## config.mk

```make
export PLATFORM = asap7
export DESIGN_NAME = axi_s2mm
export DESIGN_NICKNAME = d
export VERILOG_FILES = /design/src/rtl/axi_dma_pkg.sv /design/src/rtl/axi_s2mm_burst_calc.sv /design/src/rtl/axi_s2mm.sv
export SDC_FILE = /design/constraint.sdc
export NUM_CORES = 1
export LEC_CHECK = 0
export ABC_CLOCK_PERIOD_IN_PS = 810
export BUFFER_PORTS_ARGS = -buffer_cell BUFx2_ASAP7_75t_R
export CAP_MARGIN = 15
export CORE_MARGIN = 1
export CORE_UTILIZATION = 50
export CORNER = TC
export CTS_CLUSTER_DIAMETER = 20
export DETAILED_ROUTE_END_ITERATION = 7
export GPL_TIMING_DRIVEN = 1
export PLACE_DENSITY = 0.89
export SYNTH_ARGS = -nofsm -noshare
export SYNTH_HDL_FRONTEND = slang
export SYNTH_SLANG_ARGS = --single-unit
```

## constraint.sdc

```tcl
# times in ps, capacitances in fF
create_clock -name clk -period 810 [get_ports clk]
set_input_delay 81 -clock clk [delete_from_list [all_inputs] [get_ports clk]]
set_output_delay 81 -clock clk [all_outputs]
set_load 5 [all_outputs]
```

## src/rtl/axi_dma_pkg.sv

```systemverilog
// axi_dma_pkg: definitions shared by the DMA movers.
//   - FSM state encodings for the s2mm writer
//   - status byte bit positions
//   - AXI 4 KiB burst boundary
//   - log2 helper used to derive AxSIZE from the bus width in bytes
package axi_dma_pkg;

  typedef logic [2:0] state_t;

  localparam state_t ST_IDLE   = 3'd0;
  localparam state_t ST_ADDR   = 3'd1;
  localparam state_t ST_DATA   = 3'd2;
  localparam state_t ST_RESP   = 3'd3;
  localparam state_t ST_STATUS = 3'd4;

  localparam int STAT_OK_BIT    = 0;  // every BRESP was OKAY
  localparam int STAT_TLAST_BIT = 1;  // tlast did not line up with the byte count

  localparam int BOUNDARY_4K = 4096;  // an AXI burst may not cross this

  // log2 of a power-of-two byte count, sized for an AxSIZE field.
  function automatic logic [2:0] size_log2(input int bytes);
    logic [2:0] r;
    r = '0;
    for (int i = 0; i < 8; i++) begin
      if ((1 << i) == bytes) r = 3'(i);
    end
    return r;
  endfunction

endpackage

```

## src/rtl/axi_s2mm_burst_calc.sv

```systemverilog
// axi_s2mm_burst_calc: length in beats of the next write burst.
//   addr_lo      in  12  low bits of the (BYTES-aligned) burst start address
//   beats_left   in  16  beats still to be written for this transfer
//   burst_beats  out 9   min(beats_left, C_AXI_MAX_BURST+1, beats to next 4 KiB line)
module axi_s2mm_burst_calc
  import axi_dma_pkg::*;
#(
  parameter int C_AXI_WIDTH     = 64,
  parameter int C_AXI_MAX_BURST = 255
) (
  input  logic [11:0] addr_lo,
  input  logic [15:0] beats_left,
  output logic [8:0]  burst_beats
);

  localparam int BYTES = C_AXI_WIDTH / 8;
  localparam int LG    = int'(size_log2(BYTES));
  localparam logic [16:0] MAX_BEATS = 17'(C_AXI_MAX_BURST + 1);

  logic [12:0] bytes_to_4k;
  logic [16:0] beats_to_4k;
  logic [16:0] lim;

  // NOTE: every variable written in this block gets a value before any
  // conditional update, so no path leaves it holding state (no latch).
  always_comb begin
    bytes_to_4k = 13'(BOUNDARY_4K) - {1'b0, addr_lo};
    beats_to_4k = 17'(bytes_to_4k >> LG);
    lim         = {1'b0, beats_left};
    if (MAX_BEATS < lim)   lim = MAX_BEATS;
    if (beats_to_4k < lim) lim = beats_to_4k;
    burst_beats = lim[8:0];
  end

endmodule

```

## src/rtl/axi_s2mm.sv

```systemverilog
// axi_s2mm: stream-to-memory-mapped writer.
// Takes a command (start address + byte count), drains that many bytes from
// s_axis and writes them with AXI4 INCR bursts, then emits one status byte.
//   s_axis_ctl_*  command in: [ADDR-1:0] start address, [ADDR+15:ADDR] bytes
//   m_axis_st_*   status out: bit0 all BRESP OKAY, bit1 tlast mismatch
//   s_axis_*      write data in (passed straight through to W)
//   m_axi_aw*     write address channel
//   m_axi_w*      write data channel
//   m_axi_b*      write response channel
module axi_s2mm
  import axi_dma_pkg::*;
#(
  parameter int C_AXI_WIDTH      = 64,
  parameter int C_AXI_ADDR_WIDTH = 64,
  parameter int C_AXI_MAX_BURST  = 255
) (
  input  logic                          clk,
  input  logic                          rst_n,
  input  logic [C_AXI_ADDR_WIDTH+15:0]  s_axis_ctl_tdata,
  input  logic                          s_axis_ctl_tvalid,
  output logic                          s_axis_ctl_tready,
  output logic [7:0]                    m_axis_st_tdata,
  output logic                          m_axis_st_tvalid,
  input  logic                          m_axis_st_tready,
  input  logic [C_AXI_WIDTH-1:0]        s_axis_tdata,
  input  logic                          s_axis_tlast,
  input  logic                          s_axis_tvalid,
  output logic                          s_axis_tready,
  output logic [C_AXI_ADDR_WIDTH-1:0]   m_axi_awaddr,
  output logic [7:0]                    m_axi_awlen,
  output logic [2:0]                    m_axi_awsize,
  output logic                          m_axi_awvalid,
  input  logic                          m_axi_awready,
  output logic [C_AXI_WIDTH-1:0]        m_axi_wdata,
  output logic [C_AXI_WIDTH/8-1:0]      m_axi_wstrb,
  output logic                          m_axi_wlast,
  output logic                          m_axi_wvalid,
  input  logic                          m_axi_wready,
  input  logic [1:0]                    m_axi_bresp,
  input  logic                          m_axi_bvalid,
  output logic                          m_axi_bready
);

  localparam int BYTES = C_AXI_WIDTH / 8;
  localparam int LG    = int'(size_log2(BYTES));
  localparam int AW    = C_AXI_ADDR_WIDTH;

  state_t           state;
  logic [AW-1:0]    addr_q;
  logic [15:0]      beats_left;
  logic [BYTES-1:0] last_strb;
  logic [8:0]       beat_cnt;
  logic [8:0]       outstanding;
  logic             resp_ok;
  logic             tlast_err;
  logic             bus_up;      // low in reset, high from the first edge after it

  logic [8:0]       burst_beats;
  logic [AW-1:0]    cmd_addr;
  logic [15:0]      cmd_count;
  logic [15:0]      cmd_beats;
  logic [LG-1:0]    cmd_rem;
  logic [BYTES-1:0] cmd_strb;
  logic [7:0]       st_bits;
  logic             ctl_hs, aw_hs, w_hs, wlast_hs, b_hs;
  logic             last_burst, final_beat;

  // addr_q and beats_left only move on a wlast handshake, so the burst length
  // stays stable from AW issue through the whole W burst.
  axi_s2mm_burst_calc #(
    .C_AXI_WIDTH     (C_AXI_WIDTH),
    .C_AXI_MAX_BURST (C_AXI_MAX_BURST)
  ) u_burst_calc (
    .addr_lo     (addr_q[11:0]),
    .beats_left  (beats_left),
    .burst_beats (burst_beats)
  );

  // Command decode: beat count rounded up, strobe mask for the tail beat.
  always_comb begin
    cmd_addr  = s_axis_ctl_tdata[AW-1:0];
    cmd_count = s_axis_ctl_tdata[AW+15:AW];
    cmd_beats = 16'((17'(cmd_count) + 17'(BYTES - 1)) >> LG);
    cmd_rem   = cmd_count[LG-1:0];
    cmd_strb  = '0;
    for (int i = 0; i < BYTES; i++) begin
      cmd_strb[i] = (cmd_rem == '0) || (i < int'(cmd_rem));
    end
  end

  assign last_burst = ({7'd0, burst_beats} == beats_left);

  assign s_axis_ctl_tready = bus_up && (state == ST_IDLE);
  assign m_axi_bready      = bus_up;

  assign m_axi_awvalid = (state == ST_ADDR);
  assign m_axi_awaddr  = addr_q;
  assign m_axi_awlen   = (state == ST_ADDR) ? 8'(burst_beats - 9'd1) : 8'd0;
  assign m_axi_awsize  = 3'(LG);

  // W channel is a combinational pass-through of the stream.
  assign m_axi_wlast   = (state == ST_DATA) && (beat_cnt == burst_beats - 9'd1);
  assign final_beat    = m_axi_wlast && last_burst;
  assign m_axi_wvalid  = (state == ST_DATA) && s_axis_tvalid;
  assign s_axis_tready = (state == ST_DATA) && m_axi_wready;
  assign m_axi_wdata   = s_axis_tdata;
  assign m_axi_wstrb   = final_beat ? last_strb : '1;

  always_comb begin
    st_bits                 = '0;
    st_bits[STAT_OK_BIT]    = resp_ok;
    st_bits[STAT_TLAST_BIT] = tlast_err;
  end

  assign m_axis_st_tvalid = (state == ST_STATUS);
  assign m_axis_st_tdata  = (state == ST_STATUS) ? st_bits : 8'd0;

  assign ctl_hs   = s_axis_ctl_tvalid && s_axis_ctl_tready;
  assign aw_hs    = m_axi_awvalid && m_axi_awready;
  assign w_hs     = m_axi_wvalid && m_axi_wready;
  assign wlast_hs = w_hs && m_axi_wlast;
  assign b_hs     = m_axi_bvalid && m_axi_bready;

  // NOTE: state registers use non-blocking assignments so every flop samples
  // the pre-edge values, independent of statement order.
  always_ff @(posedge clk or negedge rst_n) begin
    if (!rst_n) begin
      state       <= ST_IDLE;
      addr_q      <= '0;
      beats_left  <= '0;
      last_strb   <= '0;
      beat_cnt    <= '0;
      outstanding <= '0;
      resp_ok     <= 1'b0;
      tlast_err   <= 1'b0;
      bus_up      <= 1'b0;
    end else begin
      bus_up <= 1'b1;

      case (state)
        ST_IDLE: begin
          if (ctl_hs) begin
            addr_q     <= cmd_addr;
            beats_left <= cmd_beats;
            last_strb  <= cmd_strb;
            beat_cnt   <= '0;
            resp_ok    <= 1'b1;
            tlast_err  <= 1'b0;
            state      <= (cmd_count == 16'd0) ? ST_STATUS : ST_ADDR;
          end
        end
        ST_ADDR: begin
          if (aw_hs) state <= ST_DATA;
        end
        ST_DATA: begin
          if (w_hs) begin
            // The byte count governs length; tlast is only cross-checked.
            if (s_axis_tlast != final_beat) tlast_err <= 1'b1;
            if (m_axi_wlast) begin
              addr_q     <= addr_q + (AW'(burst_beats) << LG);
              beats_left <= beats_left - {7'd0, burst_beats};
              beat_cnt   <= '0;
              state      <= last_burst ? ST_RESP : ST_ADDR;
            end else begin
              beat_cnt <= beat_cnt + 9'd1;
            end
          end
        end
        ST_RESP: begin
          if (outstanding == 9'd0) state <= ST_STATUS;
        end
        ST_STATUS: begin
          if (m_axis_st_tready) state <= ST_IDLE;
        end
        default: state <= ST_IDLE;
      endcase

      if (b_hs && (m_axi_bresp != 2'b00)) resp_ok <= 1'b0;

      // A burst closing and a response arriving in one cycle cancel out.
      case ({wlast_hs, b_hs})
        2'b10:   outstanding <= outstanding + 9'd1;
        2'b01:   outstanding <= outstanding - 9'd1;
        default: outstanding <= outstanding;
      endcase
    end
  end

endmodule

```

# --- Word-level counts from Yosys, hierarchy flattened ---
# Cells that the tools add are included.
word_totals:
  memories: 0
  out_inout_bits: 162
  ff_bits: 112
  latch_bits: 0
  in_bits: 155
  elab_cells: 109
  ramBits: 0
  romBits: 0
classes:
  n_div: 0
  n_addsub: 8
  n_reduce_logical: 33
  multipliers: 0
  n_mux: 34
  order_cmp: 9
  n_bitwise: 0
  eq_ne: 16
  shift: 0
ops:
  columns: ["operator", "n"]
  rows:
  - ["$mux 64", 3]
  - ["$pmux 64 s2", 1]
  - ["$add 64x12->64", 1]
  - ["$mux 16", 4]
  - ["$mux 9", 4]
  - ["$pmux 9 s2", 2]
  - ["$pmux 16 s2", 1]
  - ["$mux 3", 7]
  - ["$add 9x1->9 const B", 2]
  - ["$sub 9x1->9 const B", 2]
  - ["$add 16x3->17 const B", 1]
  - ["$eq 9x16->1", 1]
  - ["$logic_not 16->1", 1]
  - ["$lt 10x16->1", 1]
  - ["$lt 9x16->1 const A", 1]
  - ["$mux 8", 2]
  - ["$sub 16x9->16", 1]
  - ["$pmux 3 s5", 1]
  - ["$sub 13x12->13 const A", 1]
  - ["$logic_and 1x1->1", 11]
  - ["$reduce_bool 2->1", 5]
  - ["$eq 9x9->1", 1]
  - ["$logic_not 9->1", 1]
  - ["$lt 3x3->1 const A", 3]
  - ["19 further kinds", 42]

# --- Logic depth before layout (Yosys ltp) ---
# Gate-level depths: netlist (run 1).
logic_depth:
  ltp_word: 12
  depth_mapped: 26
  depth_no_buf: 24

# --- Hierarchy ---
# A second synthesis (run 1) with hierarchy kept.
unflattened:
  cells_unflattened: 1135
  hier_area_um2: 140.697
by_module_without_submodules:
  columns: ["module", "area_each_um2", "seq_area_each_um2", "cells_per_inst", "n_inst"]
  rows:
  - ["axi_s2mm", 130.958, 42.457, 1039, 1]
  - ["axi_s2mm_burst_calc", 9.739, 0.000, 96, 1]

# --- Worst setup path before layout (run 1) ---
# OpenSTA, ideal clock, no wires.
synth_path:
  path_kind: "reg-to-reg"
  startpoint: "register addr_q[3], in the netlist m_axi_awaddr[3]"
  endpoint: "register outstanding[6]"
  setup_time_ps: 18.9
  stages_incl_launch_ff: 22
  arrival_time_ps: 851.4
  t_required_ps: 791.1
  setup_slack_ps: -60.3
  n_path_buf: 3
  synth_period_minus_slack_ps: 870.3
  cell_sequence: "DFFASRHQNx1 -> AND4x1 -> BUFx6f -> AND3x1 -> AND3x1 -> FAx1 -> BUFx2 -> OAI21x1 -> AO21x1 -> BUFx3 -> AOI21x1 -> INVx3 -> OR5x1 -> XNOR2x1 -> XOR2x2 -> AND5x1 -> NOR2x1 -> FAx1 -> NOR3x1 -> AND4x1 -> OA22x2 -> XNOR2x2"
synth_via:
  elab_chain_cells: 9
  word_cells_on_any_way: 11
  classes_between: "add/sub: 2; order compare: 1; eq/ne: 3; mux: 2; reduce/logical: 3"
synth_rtl:
  columns: ["element", "line", "rtl"]
  rows:
  - ["start: declaration", "axi_s2mm.sv:49", "logic [AW-1:0] addr_q;"]
  - ["start signal: assignment", "axi_s2mm.sv:143", "addr_q <= cmd_addr;"]
  - ["start signal: assignment", "axi_s2mm.sv:160", "addr_q <= addr_q + (AW'(burst_beats) << LG);"]
  - ["$sub 13x12->13 *", "axi_s2mm_burst_calc.sv:27", "bytes_to_4k = 13'(BOUNDARY_4K) - {1'b0, addr_lo};"]
  - ["$lt 10x16->1", "axi_s2mm_burst_calc.sv:31", "if (beats_to_4k < lim) lim = beats_to_4k;"]
  - ["$mux 9 *", "axi_s2mm_burst_calc.sv:31", null]
  - ["$sub 9x1->9 *", "axi_s2mm.sv:102", "assign m_axi_wlast = (state == ST_DATA) && (beat_cnt == burst_beats - 9'd1);"]
  - ["$eq 9x9->1 *", "axi_s2mm.sv:102", null]
  - ["$logic_and 1x1->1 *", "axi_s2mm.sv:102", null]
  - ["$logic_and 1x1->1 *", "axi_s2mm.sv:121", "assign wlast_hs = w_hs && m_axi_wlast;"]
  - ["$eq 2x1->1 or $eq 2x2->1 (tied branches)", "axi_s2mm.sv:181", "case ({wlast_hs, b_hs})"]
  - ["$pmux 9 s2 or $reduce_bool 2->1 (tied branches)", null, null]
  - ["end signal: assignment", "axi_s2mm.sv:182", "2'b10: outstanding <= outstanding + 9'd1;"]
  - ["end signal: assignment", "axi_s2mm.sv:183", "2'b01: outstanding <= outstanding - 9'd1;"]
  - ["end signal: assignment", "axi_s2mm.sv:184", "default: outstanding <= outstanding;"]
  - ["end: declaration", "axi_s2mm.sv:53", "logic [8:0] outstanding;"]
# Mark *: on every way between the ends. The rest lies on a longest branch, timed or not.
# A chain may end at the register's enable or synchronous reset.

# --- Worst setup path in the final report (run 1) ---
layout_path:
  startpoint: "register addr_q[0], in the netlist m_axi_awaddr[0]"
  endpoint: "output port m_axi_wstrb[3]"
layout_via:
  elab_chain_cells: 8
  word_cells_on_any_way: 9
  classes_between: "add/sub: 2; order compare: 1; eq/ne: 2; mux: 2; reduce/logical: 2"
layout_rtl:
  columns: ["element", "line", "rtl"]
  rows:
  - ["$sub 13x12->13 *", "axi_s2mm_burst_calc.sv:27", null]
  - ["$lt 10x16->1", "axi_s2mm_burst_calc.sv:31", null]
  - ["$mux 9 *", "axi_s2mm_burst_calc.sv:31", null]
  - ["$sub 9x1->9", "axi_s2mm.sv:102", null]
  - ["$eq 9x9->1", "axi_s2mm.sv:102", null]
  - ["$logic_and 1x1->1", "axi_s2mm.sv:102", null]
  - ["$logic_and 1x1->1 *", "axi_s2mm.sv:103", "assign final_beat = m_axi_wlast && last_burst;"]
  - ["$mux 8 *", "axi_s2mm.sv:107", "assign m_axi_wstrb = final_beat ? last_strb : '1;"]
  - ["end: declaration", "axi_s2mm.sv:35", "output logic [C_AXI_WIDTH/8-1:0] m_axi_wstrb,"]
# Marks and branches as above.

==> impl_metrics.py, run 1 <==
metrics = {
    "critical_path": {
        "rr_endpoint": "beats_left[12]",
        "rr_startpoint": "m_axi_awaddr[0]",
        "cp.required_ps": 729,
        "cp.arrival_ps": 727,
        "crit_end": "m_axi_wstrb[3]",
        "crit_fanout": 8,
        "critPathLaunchType": "flip-flop",
        "criticalPathCategory": "reg -> out",
        "crit_path_end_kind": "output port",
        "rr_worst_depth": 25,
        "reg2reg_slack_ps": 3,
        "critical_path.startpoint": "m_axi_awaddr[0]",
    },
    "clock_network": {
        "cts.sinks": 112,
        "clkLatencyLatePin_ps": 75,
        "cts_made_buffers": 9,
        "cts_tree": "done",
        "cts_max_level": 3,
        "cts_hold_buf": 0,
        "clk_pin_slew_ps": 36,
        "ctsRootBufferMaster": "BUFx4",
        "cts_max_path_buffers": 2,
    },
    "routing": {
        "detail-route-antenna-nets": 0,
        "first_iter_violations": 380,
        "post_drt_wl_per_cell_um": 2.38,
        "num_vias": 13178,
        "wl_mm": 3.88,
        "dr.pass1.iters": 6,
        "drc": 0,
        "vias_per_cell": 8.06,
    },
    "flow_run": {
        "max_cap_viol_count": 0,
    },
    "logic_synthesis": {
        "seq_area_frac_synth_pct": 28.0,
        "synthFlopType": "DFFASRHQNx1",
        "syn_area_per_cell_um2": 0.124,
        "synth_seq_cells": 112,
        "async_flop_share_pct": 100,
        "synthCells": 1226,
        "yosys_warnings": 1,
        "synthDistinctLibCells": 48,
        "syn_area_um2": 151,
    },
    "cells_and_area": {
        "final_common_cell": "BUFx2",
        "antenna_cells": 0,
        "fin_util_pct": 58.8,
        "nFillCells": 1437,
        "layout.nets": 1664,
        "drive_gt1_share_pct": 38.0,
        "instances_no_fill": 1634,
        "layout_common_cells": "BUFx2, INVx1, TIEHIx1",
        "area_delta_synth_final_pct": 16.4,
    },
    "sta": {
        "fmax_ghz": 1.24,
        "rsz0062_at_grt": "true",
        "finalHoldViolCount": 0,
        "timing.final.ws_setup_ps": 1.53,
        "fin_skew_ps": 7.85,
        "final_max_slew_viol_count": 0,
        "period_share_pct": 99.8,
        "period_needed_ps": 808,
        "setup_viol": 0,
        "slew_headroom_pct": 21.4,
        "worst_pin_slew_ps": 252,
    },
    "die": {
        "die_w_um": 19.4,
        "io_pins": 317,
        "die_y_um": 19.4,
        "row_count": 64,
        "die-area_um2": 377,
        "fp.coreArea_um2": 300,
        "initial_core_util_pct": 50.6,
    },
    "placement": {
        "placed_cells": 1571,
        "gp_congestion": 0.666,
        "portBuffers": 179,
        "hpwl_mm": 2.92,
        "pre_cts_ws_ps": -19.4,
    },
    "grt": {
        "top_usage_layer": "M2",
        "grt_max_degree": 109,
        "grt-ovfl-total": 0,
        "use_m3_pct": 24.6,
        "use_m2_pct": 26.3,
        "grt_use_total_pct": 12.0,
        "grt_pass1_wl_mm": 5.91,
        "m4_usage_pct": 4.11,
        "grt_pass1_vias": 11598,
    },
    "power_and_ir_drop": {
        "total_power_mw": 1.79,
        "cellLeakagePower_nw": 135,
        "p_per_area_nw_per_um2": 10200,
        "ir_drop_v": 0.00323,
    },
    "run_status": {
        "status": "finished clean",
    },
    "min_path": {
        "min_path_type": "in -> reg",
    },
}
## synthesized netlist by cell type, drive strengths merged, types with 2 or more instances
master	number	area, µm²
NOR3	7	1.12
AOI22	17	2.48
AND2	50	4.37
BUF	139	10.6
OA22	16	2.33
AO21	103	9.03
AO211	2	0.467
OR5	11	1.28
INV	130	5.77
NAND2	62	5.42
NAND3	9	1.57
XNOR2	39	6.28
XOR2	6	0.962
AO221	4	0.583
AOI221	3	0.612
FA	8	1.63
OA21	55	5.61
AND5	6	0.700
AND3	70	6.12
OR3	63	5.51
OA211	39	4.55
OAI22	15	2.19
MAJ	6	0.787
AO32	13	1.52
AO22	18	2.46
DFFASRHQN	112	42.5
OAI21	30	3.50
OA31	5	1.09
OR2	24	2.10
OR4	37	3.78
AOI211	9	1.57
AOI21	57	6.65
AO31	4	0.933
AND4	21	2.14
NOR2	31	2.71
## logic make-up after synthesis
| group | synth area share [%] |
|---|---|
| other cells | 0.0577 |
| compound gates | 30.4 |
| fa+ha+maj | 1.60 |
| flops | 28.0 |
| xor+xnor | 4.78 |
| buf+inv | 10.8 |
| simple gates | 24.3 |
## worst min path at each step
stage	startpoint	to	slack, ps	depth (start not counted)
6_report	s_axis_ctl_tdata[3]	m_axi_awaddr[3]	21	3
5_1_grt	s_axis_ctl_tdata[3]	m_axi_awaddr[3]	14	3
4_1_cts	s_axis_ctl_tdata[3]	m_axi_awaddr[3]	20	3
3_5_place_dp	beats_left[15]	beats_left[15]	55	1
3_3_place_gp	beats_left[15]	beats_left[15]	55	1
2_1_floorplan	beats_left[15]	beats_left[15]	53	1
## flip-flops by register name, indices dropped and copies added (netlist names)
register and count:
m_axi_awaddr 64, tlast_err 1, beat_cnt 9, m_axi_bready 1, last_strb 8, resp_ok 1, outstanding 9, beats_left 16
state 3
## critical path, cell delays in order (launching register included)
cell         delay [ps]
DFFASRHQNx1          66
AND4x2               47
BUFx6f               24
XNOR2x2              39
BUFx6f               19
OA21x2               23
OA21x2               23
OA211x2              34
OA22x2               29
AO21x2               33
BUFx6f               24
AOI21x1              21
INVx3                13
OR5x1                52
XNOR2x1              31
XNOR2x1              24
OR5x1                60
INVx3                16
AND2x4               29
NAND2x1              14
BUFx3                25
## what timing repair did
item,CTS,global route
gates cloned,1,0
setup endpoints to repair,58,56
setup buffers,22,24
pin swaps,20,32
resized for setup,18,15
## area by class of cell
cell class / count / area [µm²] / share of cell area (%)
tie cells: 122 / 5.34 / 3.03
well taps: 128 / 3.73 / 2.12
multi-input cells: 843 / 93.5 / 53.1
clock buffers: 11 / 1.27 / 0.720
clock inverters: 5 / 0.787 / 0.447
flip-flops and latches: 112 / 42.5 / 24.1
repair buffers: 283 / 23.4 / 13.3
inverters: 130 / 5.79 / 3.28
## per-layer routing
metal | up-vias | wire (µm)
M1 | 4706 | -
M2 | 6962 | 1170
M3 | 1232 | 1950
M4 | 246 | 607
M5 | 32 | 143
M6 | 0 | 7
M7 | - | 0
## report_power, final
| group | total [mW] | switching [mW] | internal, mW |
|---|---|---|---|
| Combinational | 1.35 | 0.736 | 0.612 |
| Clock | 0.0949 | 0.0619 | 0.0330 |
| Sequential | 0.351 | 0.0905 | 0.260 |
| Total | 1.79 | 0.889 | 0.905 |
## through the flow
| step | instance area, µm² | hold slack, ps | TNS, ps |
|---|---|---|---|
| after CTS | 174 | 20.2 | -2.47 |
| after global routing | 176 | 14.5 | -176 |
| final | 176 | 21.3 | 0 |
| after global placement | 169 | 54.6 | -1.66 |
| after detailed placement | 169 | 55.4 | -332 |
| after floorplan | 157 | 52.6 | -3.33 |
Power figures use the tool's default switching activity.
==> run 2: changes to the inputs <==
--- a/config.mk
+++ b/config.mk
@@ -5,7 +5,7 @@
 export SDC_FILE = /design/constraint.sdc
 export NUM_CORES = 1
 export LEC_CHECK = 0
-export ABC_CLOCK_PERIOD_IN_PS = 810
+export ABC_CLOCK_PERIOD_IN_PS = 690
 export BUFFER_PORTS_ARGS = -buffer_cell BUFx2_ASAP7_75t_R
 export CAP_MARGIN = 15
 export CORE_MARGIN = 1
==> constraint.sdc (replaced) <==
# times in ps, capacitances in fF
create_clock -name clk -period 690 [get_ports clk]
set_input_delay 69 -clock clk [delete_from_list [all_inputs] [get_ports clk]]
set_output_delay 69 -clock clk [all_outputs]
set_load 5 [all_outputs]
==> run 2 against run 1 <==
Net effect:
- the flow now finishes with violations (setup timing)
- flip-flop and latch count unchanged
- hold slack got worse by 17 ps
- clock skew decreased by 1.4 ps
- global-route usage increased by 1.2 points
- final cell count increased by 8.6%
- via count increased by 7.2%
- core utilization increased by 6.1 points
==> impl_metrics.py, run 2 (same netlist as run 1, synthesis figures left out) <==
metrics = {
    "run_status": {
        "status": "complete, but fails checks",
        "violations": "setup timing",
    },
    "routing": {
        "wl_m2_mm": 1.26,
        "post_drt_wl_per_cell_um": 2.43,
        "first_iter_violations": 301,
        "wl_mm": 4.32,
        "num_vias": 14124,
        "vias_per_cell": 7.96,
        "m4_length_um": 707,
        "dr_wl_m3_mm": 2.17,
        "dr.pass1.iters": 6,
        "drc": 0,
        "detail-route-antenna-nets": 0,
    },
    "grt": {
        "grt_pass1_wl_mm": 6.48,
        "grt-ovfl-total": 0,
        "grt_use_total_pct": 13.2,
        "grt_max_degree": 109,
        "grt_pass1_vias": 12478,
    },
    "cells_and_area": {
        "antenna_cells": 0,
        "final_common_cell": "BUFx3",
        "fin_area_um2": 195,
        "fin_util_pct": 64.9,
        "drive_gt1_share_pct": 45.1,
        "layout_common_cells": "BUFx3, BUFx2, INVx1",
        "instances_no_fill": 1775,
        "area_delta_synth_final_pct": 28.4,
        "largest_reg_flops": 64,
        "layout.nets": 1805,
    },
    "sta": {
        "rsz0062_at_grt": "true",
        "period_needed_ps": 795,
        "worst_pin_slew_ps": 316,
        "fin_skew_ps": 6.44,
        "timing.final.ws_setup_ps": -105,
        "fmax_ghz": 1.26,
        "finalHoldViolCount": 0,
        "period_share_pct": 115,
        "final_max_slew_viol_count": 0,
        "slew_headroom_pct": 1.41,
        "setup_viol": 106,
    },
    "critical_path": {
        "rr_startpoint": "m_axi_awaddr[2]",
        "criticalPathCategory": "reg -> out",
        "rr_worst_depth": 26,
        "rr_endpoint": "m_axi_awaddr[49]",
        "critPathMaxStageDelay_ps": 66,
        "critPathLaunchType": "flip-flop",
        "cp_cell_sequence": "AND4x2 > BUFx6f > AO21x2 > AOI211x1 > OA211x2 > OR3x1 > OA22x2 > AO21x1 > BUFx3 > BUFx6f > AO21x1 > BUFx3 > AO31x2 > OA211x2 > OA31x2 > OR5x2 > INVx3 > AND2x6 > NAND2x2 > BUFx6f",
        "path_buf_inv": 6,
        "crit_path_end_kind": "output port",
        "cp_top_family": "compound AO/OA/AOI/OAI gates",
        "critPathMostFrequentCell": "BUFx6f",
        "cp.arrival_ps": 726,
        "crit_fanout": 8,
        "reg2reg_slack_ps": -80,
        "cp.required_ps": 621,
        "slowest_stage": "DFFASRHQNx1",
    },
    "clock_network": {
        "ctsRootBufferMaster": "BUFx4",
        "clkLatencyLatePin_ps": 71,
        "cts_max_path_buffers": 2,
        "cts_tree": "done",
        "clk_pin_slew_ps": 33,
        "cts_hold_buf": 0,
        "cts.sinks": 112,
        "cts_made_buffers": 9,
        "cts_max_level": 3,
    },
    "placement": {
        "placed_cells": 1695,
        "hpwl_mm": 3.06,
        "pre_cts_ws_ps": -86.6,
        "gp_congestion": 0.642,
        "place_area_um2": 181,
        "portBuffers": 179,
    },
    "die": {
        "io_pins": 317,
        "die_y_um": 19.4,
        "die_w_um": 19.4,
        "row_count": 64,
        "die-area_um2": 377,
        "fp.coreArea_um2": 300,
        "initial_core_util_pct": 50.6,
    },
    "power_and_ir_drop": {
        "cellLeakagePower_nw": 171,
        "ir_drop_v": 0.00394,
        "p_per_area_nw_per_um2": 12100,
        "total_power_mw": 2.35,
    },
    "flow_run": {
        "max_cap_viol_count": 0,
    },
    "min_path": {
        "min_path_type": "in -> async",
    },
}
[run 2: changes by cell type in the layout (fill, tap and decap cells not counted), moves of 11 or more]
cell	previous run	this run
BUFx6f	12	43
NAND2x2	1	12
BUFx3	98	195
NAND2x1	61	50
BUFx12f	0	14
[run 2: layout make-up]
| class | instances | area (µm²) |
|---|---|---|
| well taps | 128 | 3.73 |
| multi-input cells | 844 | 95.6 |
| repair buffers | 423 | 39.6 |
| clock inverters | 4 | 0.612 |
| fillers | 1318 | 105 |
| clock buffers | 12 | 1.40 |
| tie cells | 122 | 5.34 |
| flip-flops and latches | 112 | 42.5 |
| inverters | 130 | 5.83 |
[run 2: metrics by stage]
| step | setup TNS, ps | hold slack, ps |
|---|---|---|
| floorplan | -6239 | 47.8 |
| global placement | -4245 | 59.2 |
| detailed placement | -5105 | 59.8 |
| CTS | -5286 | 7.60 |
| global route | -8085 | 7.61 |
| finish | -6352 | 4.74 |
[run 2: how the worst max path moves through the flow]
stage	startpoint	to	slack (ps)	cells past startpoint
4_1_cts	m_axi_awaddr[2]	m_axi_wstrb[1]	-93	19
3_3_place_gp	m_axi_awaddr[0]	beats_left[14]	-73	24
6_report	m_axi_awaddr[2]	m_axi_wstrb[7]	-105	20
3_5_place_dp	m_axi_awaddr[2]	beats_left[14]	-87	24
2_1_floorplan	m_axi_awaddr[3]	beats_left[14]	-123	25
5_1_grt	m_axi_awaddr[2]	m_axi_wstrb[7]	-121	19
[run 2: timing repair]
action / in CTS / in global routing
setup buffers: 38 / 19
gates cloned: 11 / 1
gates resized for setup: 99 / 39
pin swaps: 47 / 58
setup endpoints to repair: 104 / 108
[run 2: metal layers]
layer	share of wire (%)	up-vias	global-route usage (%)
M1	-	4990	-
M6	0.14	0	0.200
M3	50	1399	27.7
M7	0	-	0
M5	4.1	26	3.57
M2	29	7430	28.8
M4	16	279	3.94
[run 2: power by group]
part           internal [mW]  switching (mW)
Clock                 0.0410          0.0697
Sequential             0.305           0.107
Combinational          0.899           0.932
Total                   1.24            1.11
==> run 3: changes to the inputs <==
--- a/config.mk
+++ b/config.mk
@@ -5,16 +5,16 @@
 export SDC_FILE = /design/constraint.sdc
 export NUM_CORES = 1
 export LEC_CHECK = 0
-export ABC_CLOCK_PERIOD_IN_PS = 690
+export ABC_CLOCK_PERIOD_IN_PS = 840
 export BUFFER_PORTS_ARGS = -buffer_cell BUFx2_ASAP7_75t_R
 export CAP_MARGIN = 15
 export CORE_MARGIN = 1
-export CORE_UTILIZATION = 50
+export CORE_UTILIZATION = 55
 export CORNER = TC
 export CTS_CLUSTER_DIAMETER = 20
 export DETAILED_ROUTE_END_ITERATION = 7
 export GPL_TIMING_DRIVEN = 1
-export PLACE_DENSITY = 0.89
+export PLACE_DENSITY = 0.92
 export SYNTH_ARGS = -nofsm -noshare
 export SYNTH_HDL_FRONTEND = slang
 export SYNTH_SLANG_ARGS = --single-unit
==> constraint.sdc (replaced) <==
# times in ps, capacitances in fF
create_clock -name clk -period 840 [get_ports clk]
set_input_delay 84 -clock clk [delete_from_list [all_inputs] [get_ports clk]]
set_output_delay 84 -clock clk [all_outputs]
set_load 5 [all_outputs]
==> run 3 against run 2 <==
Net effect:
- the flow now finishes without violations
- power shrank 29%
- die area shrank 8.2%
- largest power group unchanged
- highest routed layer unchanged
- global-route usage shrank 0.51 points
- largest cell class unchanged
==> impl_metrics.py, run 3 (same netlist as run 1, synthesis figures left out) <==
metrics = {
    "placement": {
        "portBuffers": 179,
        "place_area_um2": 168,
        "gp_congestion": 0.655,
        "placed_cells": 1556,
        "hpwl_mm": 2.86,
    },
    "sta": {
        "fmax_ghz": 1.20,
        "period_share_pct": 99.3,
        "slew_headroom_pct": 32.1,
        "final_max_slew_viol_count": 0,
        "hold_ws_ps": 25.6,
        "fin_skew_ps": 6.58,
        "worst_pin_slew_ps": 217,
        "finalHoldViolCount": 0,
        "period_needed_ps": 834,
        "setup_viol": 0,
    },
    "clock_network": {
        "cts_max_path_buffers": 2,
        "cts_max_level": 3,
        "cts.sinks": 112,
        "ctsRootBufferMaster": "BUFx4",
        "cts_tree": "done",
        "clk_pin_slew_ps": 35,
        "cts_hold_buf": 0,
        "cts_made_buffers": 9,
        "clkLatencyLatePin_ps": 72,
    },
    "grt": {
        "grt_use_total_pct": 12.7,
        "grt_pass1_wl_mm": 5.77,
        "grt-ovfl-total": 0,
        "grt_pass1_vias": 11555,
        "grt_max_degree": 92,
    },
    "cells_and_area": {
        "drive_gt1_share_pct": 36.7,
        "layout.nets": 1636,
        "instances_no_fill": 1600,
        "seqCellArea_um2": 42.5,
        "largest_reg_flops": 64,
        "antenna_cells": 0,
        "layout_common_cells": "BUFx2, INVx1, TIEHIx1",
        "multi_input_area_um2": 93.4,
        "final_common_cell": "BUFx2",
        "fin_area_um2": 173,
        "fin_util_pct": 63.6,
        "nFillCells": 1250,
        "area_delta_synth_final_pct": 14.2,
    },
    "power_and_ir_drop": {
        "cellLeakagePower_nw": 129,
        "ir_drop_v": 0.00597,
        "p_per_area_nw_per_um2": 9650,
    },
    "critical_path": {
        "path_buf_inv": 3,
        "rr_worst_depth": 24,
        "rr_endpoint": "beats_left[14]",
        "cp.required_ps": 756,
        "crit_fanout": 8,
        "criticalPathCategory": "reg -> out",
        "rr_startpoint": "m_axi_awaddr[1]",
        "cp_cell_sequence": "AND4x2 > AND2x2 > NAND2x1 > OR4x1 > OA211x2 > OA22x2 > AO21x2 > BUFx3 > AOI21x1 > XNOR2x2 > OR4x1 > AO21x1 > OR5x1 > INVx3 > AND2x4 > NAND2x1 > BUFx2",
        "cp.arrival_ps": 750,
        "cp_top_family": "simple AND/OR/NAND/NOR gates",
        "critPathLaunchType": "flip-flop",
        "reg2reg_slack_ps": 18,
        "critPathMaxStageDelay_ps": 73,
        "crit_path_end_kind": "output port",
        "slowest_stage": "DFFASRHQNx1",
    },
    "die": {
        "die-area_um2": 346,
        "initial_core_util_pct": 55.7,
        "io_pins": 317,
        "row_count": 61,
        "die_y_um": 18.6,
        "die_w_um": 18.6,
        "fp.coreArea_um2": 272,
    },
    "run_status": {
        "status": "finished clean",
    },
    "routing": {
        "vias_per_cell": 8.19,
        "dr.pass1.iters": 4,
        "post_drt_wl_per_cell_um": 2.39,
        "num_vias": 13105,
        "drc": 0,
        "detail-route-antenna-nets": 0,
        "first_iter_violations": 412,
        "wl_mm": 3.83,
    },
    "flow_run": {
        "max_cap_viol_count": 0,
    },
    "min_path": {
        "min_path_type": "in -> async",
    },
}
## run 3: worst reg2reg max path, stage by stage, from the launching register on
cell and delay (ps):
DFFASRHQNx1 65, AND4x1 41, AND3x2 36, AND3x2 35, FAx1 67, BUFx3 27
BUFx3 22, OA21x2 33, OA21x2 32, AND3x1 31, INVx1 16, FAx1 33
FAx1 25, INVx1 19, FAx1 19, INVx1 21, FAx1 30, OA211x2 52
OA31x2 33, OAI21x1 22, AND3x1 30, OA31x2 37, AND3x4 34, AND3x1 26
OA21x2 20
## run 3: final cells by class
cell class / count / area share (%)
tie: 122 / 3.08
clock inverter: 6 / 0.581
tap: 122 / 2.06
multi-input combinational: 843 / 54.0
sequential: 112 / 24.5
clock buffer: 10 / 0.649
timing repair buffer: 255 / 11.7
inverter: 130 / 3.35
## run 3: metrics by stage
| step | total power [mW] | setup slack, ps | TNS, ps |
|---|---|---|---|
| finish | 1.67 | 5.95 | 0 |
| global route | 1.72 | -6.53 | -41.6 |
| CTS | 1.61 | 0.132 | 0 |
| detailed placement | 1.51 | -71.7 | -3374 |
| global placement | 1.49 | -48.7 | -1154 |
| floorplan | 1.32 | 1.59 | 0 |
## run 3: worst max-delay path by stage
stage	cells past startpoint	from	slack, ps	endpoint
3_5_place_dp	21	m_axi_awaddr[1]	-72	beats_left[14]
2_1_floorplan	25	m_axi_awaddr[3]	2	beats_left[14]
6_report	17	beats_left[12]	6	m_axi_wstrb[4]
3_3_place_gp	21	m_axi_awaddr[0]	-49	beats_left[14]
5_1_grt	24	m_axi_awaddr[3]	-7	beats_left[14]
4_1_cts	18	m_axi_awaddr[0]	0.1	m_axi_wstrb[1]
## run 3: where the power goes
part           switching (mW)  leakage (nW)  total [mW]  internal (mW)
registers              0.0900          19.8       0.341          0.251
clock network          0.0583          2.10      0.0873         0.0290
logic                   0.695           107        1.24          0.547
total                   0.843           129        1.67          0.827
## run 3: metal layers
| metal | vias to the layer above | global-route usage (%) | part of all wire, % | wire (µm) |
|---|---|---|---|---|
| M1 | 4650 | - | - | - |
| M2 | 6873 | 28.4 | 29 | 1130 |
| M3 | 1286 | 26.1 | 50 | 1920 |
| M6 | 0 | 0.287 | 0.13 | 5 |
| M4 | 262 | 3.94 | 15 | 593 |
| M5 | 34 | 3.54 | 4.8 | 183 |
| M7 | - | 0 | 0 | 0 |
## run 3: repair_timing
action	CTS	global route
setup endpoints to repair	93	28
gates resized for setup	5	10
gates cloned	0	0
pin swaps	4	17
setup buffers	6	22
